### config.mk
export PLATFORM = ihp-sg13g2
export DESIGN_NAME = flex_updown_counter
export DESIGN_NICKNAME = d
export VERILOG_FILES = /design/src/rtl/flex_updown_counter.sv
export SDC_FILE = /design/constraint.sdc
export NUM_CORES = 1
export LEC_CHECK = 0
export BUFFER_PORTS_ARGS = -buffer_cell sg13g2_buf_2
export CELL_PAD_IN_SITES_DETAIL_PLACEMENT = 0
export CELL_PAD_IN_SITES_GLOBAL_PLACEMENT = 1
export CORE_UTILIZATION = 47
export DETAILED_ROUTE_END_ITERATION = 12
export PLACE_DENSITY = 0.83
export SLEW_MARGIN = 5
export SYNTH_ARGS = -nofsm -noshare
export SYNTH_HDL_FRONTEND = slang
export SYNTH_SLANG_ARGS = --single-unit
### constraint.sdc
create_clock -name clk -period 2.3 [get_ports clk]
set_input_delay 0.115 -clock clk [delete_from_list [all_inputs] [get_ports clk]]
set_output_delay 0.115 -clock clk [all_outputs]
set_load 0.01 [all_outputs]
### src/rtl/flex_updown_counter.sv
// Prescaled up/down counter over 1..rollover_val with sync load/clear, registered flags and a wrap pulse.
// Latency: one core clock from a qualifying input to count_out and flag update. No backpressure; the counter accepts every cycle.
// Optional saturation is built only when FLEX_CNT_SAT_EN is defined; otherwise sat_mode is ignored and the counter always wraps.
module flex_updown_counter #(
    parameter int NUM_CNT_BITS = 4,
    parameter int PRE_BITS     = 4
) (
    input  logic                    clk,
    input  logic                    n_rst,
    input  logic                    clear,
    input  logic                    load,
    input  logic [NUM_CNT_BITS-1:0] load_val,
    input  logic                    count_enable,
    input  logic                    count_down,
    input  logic                    sat_mode,
    input  logic [PRE_BITS-1:0]     prescale_val,
    input  logic [NUM_CNT_BITS-1:0] rollover_val,
    output logic [NUM_CNT_BITS-1:0] count_out,
    output logic                    rollover_flag,
    output logic                    bottom_flag,
    output logic                    wrap_pulse
);

    localparam logic [NUM_CNT_BITS-1:0] CNT_ONE = NUM_CNT_BITS'(1);

    logic [PRE_BITS-1:0]     pre_cnt;
    logic                    step;
    logic                    sat;
    logic [NUM_CNT_BITS:0]   cnt_inc;
    logic [NUM_CNT_BITS-1:0] next_cnt;
    logic                    next_wrap;

`ifdef FLEX_CNT_SAT_EN
    assign sat = sat_mode;
`else
    logic unused_sat_mode;
    assign unused_sat_mode = sat_mode;
    assign sat = 1'b0;
`endif

    assign step = count_enable && (pre_cnt == prescale_val);

    // Widened increment so an all-ones count never aliases to zero in the range test.
    assign cnt_inc = {1'b0, count_out} + (NUM_CNT_BITS + 1)'(1);

    always_comb begin
        next_cnt  = count_out;
        next_wrap = 1'b0;
        if (rollover_val == '0) begin
            next_cnt = '0;
        end else if (!count_down) begin
            if (cnt_inc <= {1'b0, rollover_val}) begin
                next_cnt = cnt_inc[NUM_CNT_BITS-1:0];
            end else if (sat) begin
                next_cnt = rollover_val;
            end else begin
                next_cnt  = CNT_ONE;
                next_wrap = 1'b1;
            end
        end else begin
            if (count_out > rollover_val) begin
                next_cnt = rollover_val;
            end else if (count_out <= CNT_ONE) begin
                if (sat) begin
                    next_cnt = CNT_ONE;
                end else begin
                    next_cnt  = rollover_val;
                    next_wrap = 1'b1;
                end
            end else begin
                next_cnt = count_out - CNT_ONE;
            end
        end
    end

    always_ff @(posedge clk or negedge n_rst) begin
        if (!n_rst) begin
            count_out     <= '0;
            pre_cnt       <= '0;
            rollover_flag <= 1'b0;
            bottom_flag   <= 1'b0;
            wrap_pulse    <= 1'b0;
        end else if (clear) begin
            count_out     <= '0;
            pre_cnt       <= '0;
            rollover_flag <= 1'b0;
            bottom_flag   <= 1'b0;
            wrap_pulse    <= 1'b0;
        end else if (load) begin
            count_out     <= load_val;
            pre_cnt       <= '0;
            rollover_flag <= 1'b0;
            bottom_flag   <= 1'b0;
            wrap_pulse    <= 1'b0;
        end else if (step) begin
            count_out     <= next_cnt;
            pre_cnt       <= '0;
            // Flags describe the new count; with a zero range both stay low.
            rollover_flag <= (rollover_val != '0) && (next_cnt == rollover_val);
            bottom_flag   <= (next_cnt == CNT_ONE);
            wrap_pulse    <= next_wrap;
        end else begin
            if (count_enable) begin
                pre_cnt <= pre_cnt + PRE_BITS'(1);
            end
            wrap_pulse <= 1'b0;
        end
    end

endmodule

==> results.json, run 1 <==
{
  "final_min_period_over_clock_period": 0.776,
  "cts_hold_buf": 0,
  "port_buffers": 24,
  "synth_comb_area_leader": "simple AND/OR/NAND/NOR gates",
  "rows": 17,
  "n_fill_cell": 269,
  "insertion_delay_ns": 0.17,
  "yosys_register_bits": 11,
  "postLayoutCoreUtil": 0.540,
  "dieArea_um2": 10900,
  "hold_path_end": "pre_cnt[0]",
  "drive_gt1_frac": 0.179,
  "synth_top_area_frac": 0.238,
  "slew_headroom": 0.888,
  "clockPowerShare": 0.125,
  "antenna_cells": 0,
  "hold_class": "in -> reg",
  "postCtsSetupRepairBufs": 0,
  "grt-ovfl-total": 0,
  "ant_nets": 0,
  "gr-usage-all-layers": 0.0627,
  "drc": 0,
  "synthFlopType": "dfrbpq_1",
  "power_switching_uw": 167,
  "final_hold_viol_count": 0,
  "endpoint_kind": "flip-flop",
  "syn_inst": 165,
  "reg2reg_from": "count_out[0]",
  "finalWirelength_um": 4700,
  "worst-r2r-setup-slack_ns": 0.52,
  "tns_ns": 0,
  "ir_drop_v": 0.00489,
  "fin_crit_ns": 1.78,
  "p_total_uw": 556,
  "die_width_um": 104,
  "synth.area.top_cells": "dfrbpq_1, xor2_1, nand3_1, o21ai_1, mux2_1",
  "grt_first_pass_wirelength_um": 7880,
  "sw_frac_of_total": 0.301,
  "worst_slack_ns": 0.516,
  "syn_nets": 184,
  "crit_arrival_ns": 1.83,
  "fmax_mhz": 561,
  "maxCapViolations": 0,
  "tightest_slew_ns": 0.280,
  "hold_depth": 3,
  "grt_pass1_vias": 1343,
  "final_cell_area_um2": 2400,
  "p_seq_frac": 0.510,
  "p_int_uw": 388,
  "dr.pass1.iters": 4,
  "muxShareOfSynthArea": 0.0481,
  "ios": 26,
  "taps": 0,
  "cts_tree": "done",
  "power.leakage_nw": 137,
  "clock_path_buffers": 2,
  "slew_viol_final": 0,
  "dpl_worst_slack_ns": 0.599,
  "fin_skew_ns": 0.00645,
  "critPathMaxFanout": 8,
  "wl_metal4_um": 74,
  "gp_congestion": 0.509,
  "wl_metal3_um": 2270,
  "htree_levels": 1,
  "worstPathRequired_ns": 2.34,
  "start_kind": "flip-flop",
  "path_class": "reg -> reg",
  "post_synth.cell_area_avg_um2": 13.7,
  "hp-start": "count_enable",
  "post_cts_resized": 0,
  "hpwlAfterDp_um": 3730,
  "antenna_found_initial": 0,
  "synth_compound_area_frac": 0.159,
  "rr_worst_depth": 8,
  "status": "completed",
  "nets": 216,
  "place_area_um2": 2370,
  "wire_per_inst_um": 24.0,
  "ys_seq_area_frac": 0.238,
  "yosysWarnings": 1,
  "cts_num_sinks": 11,
  "synth-simple-area-share": 0.345,
  "comb_power_share": 0.365,
  "fp.dieH_um": 104,
  "rsz0062_at_grt": "no",
  "core_um2": 4440,
  "synthXorXnorAreaFrac": 0.0897,
  "wl_metal2_um": 2350,
  "ys_types": 31,
  "via_per_inst": 6.59,
  "clockRootBuffer": "buf_2",
  "drv_fanout": 0,
  "syn2layout_area_growth_pct": 6.01,
  "setup_viol": 0,
  "powerDensity_nw_per_um2": 231,
  "first_iter_violations": 109,
  "r2r_end": "bottom_flag",
  "synth_common_cells": "nand2_1, nand3_1, o21ai_1",
  "cts_buffers": 3,
  "grt_max_degree": 9,
  "syn_area_um2": 2260,
  "yosysTopAreaCell": "dfrbpq_1",
  "vias": 1292,
  "path_clk_slew_ns": 0.07,
  "start_util": 0.510
}
==> area by class of cell <==
cell class | instances | area, um2 | share of cell area
multi-input combinational | 133 | 1460 | 0.606
sequential | 11 | 539 | 0.224
timing repair buffer | 38 | 319 | 0.133
inverter | 10 | 54.4 | 0.0227
clock buffer | 3 | 27.2 | 0.0113
clock inverter | 1 | 5.44 | 0.00227
==> metal layers <==
layer / share of wire / vias up / GRT usage
Metal5: 0 / - / 0
Metal4: 0.016 / 0 / 0
Metal3: 0.48 / 28 / 0.107
Metal2: 0.50 / 604 / 0.149
Metal1: - / 660 / -
==> flip-flops by register name (all words and copies together), names as in the netlist <==
| register | flops |
|---|---|
| pre_cnt | 4 |
| count_out | 4 |
| bottom_flag | 1 |
| wrap_pulse | 1 |
| rollover_flag | 1 |
==> worst max-delay path by stage <==
stage                            start           to
after floorplan           count_out[1]  bottom_flag
after global placement    count_out[0]  bottom_flag
after detailed placement  count_out[0]  bottom_flag
after CTS                 count_out[0]  bottom_flag
after global routing      count_out[0]  bottom_flag
final                     count_out[0]  bottom_flag
==> power by group through the flow <==
stage	clock network [mW]	logic, mW	registers [mW]
2_1_floorplan	0	0.161	0.286
3_3_place_gp	0	0.195	0.288
3_5_place_dp	0	0.198	0.288
4_1_cts	0.0698	0.199	0.283
5_1_grt	0.0797	0.224	0.284
6_report	0.0696	0.202	0.283
==> cell usage in the layout (no fill, tap or decap), drive strengths merged <==
cell and count:
xnor2 5, or3 2, and2 5, nand2 14, nand3 14, nand4 4
a21oi 7, a221oi 6, xor2 9, inv 11, buf 41, and3 4
a21o 4, nor2 5, or2 5, dfrbpq 11, and4 4, nand2b 4
nor2b 7, nor3 8, o21ai 14, mux2 6, nor4 3, a22oi 3
==> metrics by stage <==
stage | hold WS [ns] | instances
floorplan | 0.212 | 165
global placement | 0.273 | 192
detailed placement | 0.283 | 192
CTS | 0.115 | 196
global route | 0.108 | 196
finish | 0.119 | 196
==> cell families (layout without fill, tap and decap cells) <==
kind of cell | count (synthesis) | after routing
xor+xnor | 14 | 14
buf+inv | 21 | 52
mux | 6 | 6
flops | 11 | 11
simple gates | 79 | 79
compound gates | 34 | 34
==> worst max-delay path, cell delays in order, from the launching register on <==
cell      delay, ns
dfrbpq_1       0.27
buf_1          0.16
a221oi_1       0.19
nand3_1        0.23
buf_1          0.17
a21o_1         0.16
a221oi_1       0.20
nand4_1        0.16
o21ai_1        0.11
Note: power is estimated with default switching activity, not from simulation.
==> inputs of run 2 (changes only) <==
Settings changed: ABC_AREA from default to 1, CORE_UTILIZATION 47 to 36, PLACE_DENSITY 0.83 to 0.74.
Clock period 2.3 ns to 1.44 ns, I/O delays scaled along.
==> results.json, run 2 <==
{
  "synth_top_area_frac": 0.316,
  "critPathMaxFanout": 7,
  "ys_types": 19,
  "final_common_cell": "buf_1",
  "cts_hold_buf": 0,
  "synthFlopType": "dfrbpq_1",
  "port_buffers": 24,
  "final_min_period_over_clock_period": 1.03,
  "comb_power_share": 0.343,
  "synth.most_common_cell": "nand2_1",
  "path_class": "reg -> reg",
  "cts_tree": "done",
  "finalWirelength_um": 3980,
  "grt-ovfl-total": 0,
  "p_int_uw": 605,
  "clock_path_buffers": 2,
  "max_stage_delay_ns": 0.23,
  "final_cell_area_um2": 2280,
  "antenna_found_initial": 0,
  "first_iter_violations": 35,
  "drv_fanout": 0,
  "ant_nets": 0,
  "taps": 0,
  "synth_common_cells": "nand2_1, nand3_1, inv_1",
  "slew_headroom": 0.920,
  "gp_congestion": 0.495,
  "critical_path.top_delay_family": "simple AND/OR/NAND/NOR gates",
  "crit_chain": "nand2_1 -> nand2_2 -> nand3_1 -> a21oi_2 -> nor2_2 -> nand2_2 -> nand2_2 -> buf_1 -> nand3_1 -> nand3_1 -> and2_1 -> nand2_2 -> nand3_1 -> o21ai_1",
  "status": "complete, but fails checks",
  "ys_seq_area_frac": 0.316,
  "slew_viol_final": 0,
  "power_switching_uw": 236,
  "cts_num_sinks": 11,
  "place_area_um2": 2110,
  "worstPathRequired_ns": 1.47,
  "core_um2": 4380,
  "powerDensity_nw_per_um2": 369,
  "path_clk_slew_ns": 0.07,
  "fin_skew_ns": 0.00876,
  "crit_path_top_delay_cell": "dfrbpq_2",
  "crit_arrival_ns": 1.51,
  "gr-usage-all-layers": 0.0533,
  "final_hold_viol_count": 0,
  "cts_buffers": 3,
  "power.leakage_nw": 138,
  "post_synth.cell_area_avg_um2": 11.5,
  "fin_crit_ns": 1.48,
  "synth.area.top_cells": "dfrbpq_1, nand2_1, nand3_1, nand2_2, nor2_1",
  "nets": 233,
  "grt_max_degree": 9,
  "endpoint_kind": "flip-flop",
  "n_fill_cell": 287,
  "yosysTopAreaCell": "dfrbpq_1",
  "drive_gt1_frac": 0.277,
  "grt_first_pass_wirelength_um": 6540,
  "fmax_mhz": 674,
  "worst_slack_ns": -0.0439,
  "rows": 17,
  "crit_buf_inv": 1,
  "yosys_register_bits": 11,
  "start_util": 0.389,
  "ir_drop_v": 0.00421,
  "syn_area_um2": 1700,
  "p_total_uw": 841,
  "sw_frac_of_total": 0.280,
  "via_per_inst": 5.34,
  "rsz0062_at_grt": "yes",
  "tightest_slew_ns": 0.201,
  "syn_inst": 148,
  "syn2layout_area_growth_pct": 33.7,
  "hpwlAfterDp_um": 3250,
  "ios": 26,
  "insertion_delay_ns": 0.17,
  "fp.dieH_um": 104,
  "die_width_um": 104,
  "hold_class": "in -> async",
  "clockPowerShare": 0.127,
  "antenna_cells": 0,
  "setup_viol": 3,
  "vias": 1137,
  "wire_per_inst_um": 18.7,
  "grt_pass1_vias": 1198,
  "p_seq_frac": 0.530,
  "syn_nets": 167,
  "start_kind": "flip-flop",
  "layout_common_cells": "buf_1, buf_2, nand2_1",
  "maxCapViolations": 0,
  "htree_levels": 1,
  "violations": "negative setup slack",
  "reg_top3": "count_out x4, pre_cnt x4",
  "dr.pass1.iters": 4,
  "clockRootBuffer": "buf_2",
  "postLayoutCoreUtil": 0.520,
  "dieArea_um2": 10800,
  "yosysWarnings": 1,
  "drc": 0,
  "tns_ns": -0.0823
}
==> run 2: cell types whose count changed in the layout (fill, tap and decap cells not counted), moves of 7 or more <==
cell	delta
nand2_2	+17
o21ai_1	-8
xor2_1	-9
buf_1	+21
nand3_1	+7
nand2_1	+10
==> run 2: final timing paths <==
| kind | slack (ns) | end | start | cells after the start |
|---|---|---|---|---|
| min | 0.13 | pre_cnt[2] | n_rst | 1 |
| max in group asynchronous | 1.09 | rollover_flag | n_rst | 2 |
| min reg2reg | 0.30 | bottom_flag | bottom_flag | 2 |
| max | -0.04 | count_out[1] | count_out[0] | 14 |
| max reg2reg | -0.04 | count_out[1] | count_out[0] | 14 |
| min in group clk | 0.14 | wrap_pulse | count_down | 2 |
==> run 2: area by class of cell <==
| class | count | area [um2] | area share |
|---|---|---|---|
| flip-flops and latches | 11 | 544 | 0.239 |
| multi-input cells | 119 | 1110 | 0.487 |
| repair buffers | 61 | 490 | 0.215 |
| clock inverters | 1 | 5.44 | 0.00239 |
| clock buffers | 3 | 27.2 | 0.0120 |
| inverters | 18 | 102 | 0.0446 |
==> run 2: through the flow <==
step / worst slack (ns) / hold WS, ns / cells
finish: -0.0439 / 0.125 / 213
global route: -0.170 / 0.109 / 213
CTS: -0.00636 / 0.119 / 210
detailed placement: -0.0794 / 0.286 / 198
global placement: -0.0427 / 0.286 / 198
floorplan: 0.108 / 0.147 / 148
==> run 2: power by group through the flow <==
stage / combinational, mW / clock (mW) / sequential, mW
floorplan: 0.150 / 0 / 0.452
global placement: 0.250 / 0 / 0.451
detailed placement: 0.254 / 0 / 0.452
CTS: 0.276 / 0.112 / 0.446
global route: 0.322 / 0.124 / 0.447
finish: 0.288 / 0.107 / 0.446
==> run 2: kinds of logic (layout without fill, tap and decap cells) <==
kind of cell / Yosys count / after routing / share of synthesized area
buffers and inverters: 18 / 83 / 0.0586
AO/OA/AOI/OAI: 18 / 18 / 0.104
flip-flops: 11 / 11 / 0.316
XOR/XNOR: 3 / 3 / 0.0256
AND/OR/NAND/NOR: 98 / 98 / 0.495
==> run 2: metal layers <==
layer / up-vias / track usage / wire [um] / part of all wire
Metal3: 12 / 0.0909 / 1880 / 0.47
Metal2: 501 / 0.126 / 2060 / 0.52
Metal1: 624 / - / - / -
Metal4: 0 / 0 / 35 / 0.0088
Metal5: - / 0 / 0 / 0
==> run 2: repair_timing <==
item	4_1_cts	5_1_grt
setup buffers	8	3
cloned	0	0
resized for setup	12	4
pin swaps	12	7
setup endpoints to repair	6	6
hold endpoints to repair	0	0
==> inputs of run 3 (changes only) <==
Settings changed: SETUP_SLACK_MARGIN from default to 0.15.
==> results.json, run 3 (same netlist as run 2, synthesis figures left out) <==
{
  "grt_max_degree": 9,
  "first_iter_violations": 33,
  "max_stage_delay_ns": 0.23,
  "endpoint_kind": "flip-flop",
  "rows": 17,
  "clock_path_buffers": 2,
  "syn2layout_area_growth_pct": 27.4,
  "grt-ovfl-total": 0,
  "rsz0062_at_grt": "yes",
  "status": "complete, but fails checks",
  "holdWs_ns": 0.0771,
  "reg_top3": "count_out x4, pre_cnt x4",
  "multi_input_area_um2": 1100,
  "die_width_um": 104,
  "worstPathRequired_ns": 1.49,
  "p_total_uw": 821,
  "path_class": "reg -> reg",
  "tightest_slew_ns": 0.228,
  "antenna_cells": 0,
  "drv_fanout": 0,
  "via_per_inst": 5.52,
  "port_buffers": 24,
  "dpl_worst_slack_ns": -0.0331,
  "worst_slack_ns": -0.0167,
  "final_hold_viol_count": 0,
  "start_util": 0.389,
  "cts_buffers": 3,
  "hold_class": "in -> async",
  "drc": 0,
  "ios": 26,
  "htree_levels": 1,
  "worst_path_most_repeated_cell": "nand2_1",
  "insertion_delay_ns": 0.18,
  "place_area_um2": 2040,
  "drive_gt1_frac": 0.275,
  "n_fill_cell": 284,
  "clockRootBuffer": "buf_2",
  "fp.dieH_um": 104,
  "power.leakage_nw": 145,
  "dr.pass1.iters": 4,
  "ir_drop_v": 0.00382,
  "grt_first_pass_wirelength_um": 6530,
  "crit_path_top_delay_cell": "dfrbpq_2",
  "crit_chain": "nand3_1 -> buf_2 -> buf_1 -> a21oi_2 -> nor2_2 -> nand2_2 -> nand2_2 -> nand2_2 -> nand2_1 -> nand2_1 -> nand2_1 -> and2_2 -> nand2_1 -> nand3_1 -> nand2_1",
  "slew_headroom": 0.909,
  "wire_per_inst_um": 19.9,
  "start_kind": "flip-flop",
  "cts_num_sinks": 11,
  "taps": 0,
  "slew_viol_final": 0,
  "layout_common_cells": "nand2_1, buf_2, buf_1",
  "grt_pass1_vias": 1141,
  "hpwlAfterDp_um": 3240,
  "gr-usage-all-layers": 0.0534,
  "nets": 220,
  "postLayoutCoreUtil": 0.495,
  "final_cell_area_um2": 2170,
  "powerDensity_nw_per_um2": 379,
  "core_um2": 4380,
  "ant_nets": 0,
  "setup_viol": 3,
  "fin_skew_ns": 0.0149,
  "fmax_mhz": 686,
  "dieArea_um2": 10800,
  "final_min_period_over_clock_period": 1.01,
  "path_clk_slew_ns": 0.07,
  "finalWirelength_um": 3980,
  "fin_crit_ns": 1.46,
  "cts_tree": "done",
  "antenna_found_initial": 0,
  "vias": 1103,
  "gp_congestion": 0.490,
  "crit_arrival_ns": 1.50,
  "critPathMaxFanout": 6,
  "maxCapViolations": 0,
  "violations": "negative setup slack",
  "ff_latch_area_um2": 544
}
## run 3: worst max-delay path, delay by kind of cell (launching register included)
family / cells / cell delay (ns)
AOI/OAI and AO/OA: 1 / 0.07
buffers and inverters: 2 / 0.18
DFF: 1 / 0.23
and+or+nand+nor: 12 / 0.84
## run 3: metrics by stage
stage                     std cells  TNS [ns]
final                           200   -0.0275
after global routing            200    -0.830
after CTS                       196   -0.0101
after detailed placement        188   -0.0419
after global placement          188   -0.0302
after floorplan                 148         0
## run 3: area by class of cell
class / count / area share
repair buffers: 48 / 0.181
multi-input cells: 119 / 0.507
flip-flops and latches: 11 / 0.251
clock buffers: 3 / 0.0125
clock inverters: 1 / 0.00251
inverters: 18 / 0.0460
## run 3: final timing paths
kind / startpoint / end / slack (ns) / depth (start not counted)
max: count_out[0] / count_out[3] / -0.02 / 15
min: n_rst / pre_cnt[0] / 0.08 / 1
min reg2reg: bottom_flag / bottom_flag / 0.31 / 2
max in group asynchronous: n_rst / count_out[2] / 1.06 / 2
min in group clk: count_down / wrap_pulse / 0.12 / 2
max reg2reg: count_out[0] / count_out[3] / -0.02 / 15
## run 3: what timing repair did
item | in CTS | in global routing
gates resized for setup | 3 | 7
setup buffers | 4 | 4
setup endpoints to repair | 6 | 7
cloned | 0 | 0
pin swaps | 4 | 3
hold buffers | 0 | 0
endpoints found under the hold margin | 0 | 0
## run 3: where the power goes
group / switching, mW / internal [mW] / total, mW
combinational: 0.151 / 0.113 / 0.265
clock: 0.0666 / 0.0438 / 0.111
sequential: 0.0125 / 0.434 / 0.446
## run 3: layer usage
metal | wire [um] | part of all wire | track usage
Metal2 | 2110 | 0.53 | 0.129
Metal3 | 1830 | 0.46 | 0.0889
Metal4 | 49 | 0.012 | 0
Metal5 | 0 | 0 | 0
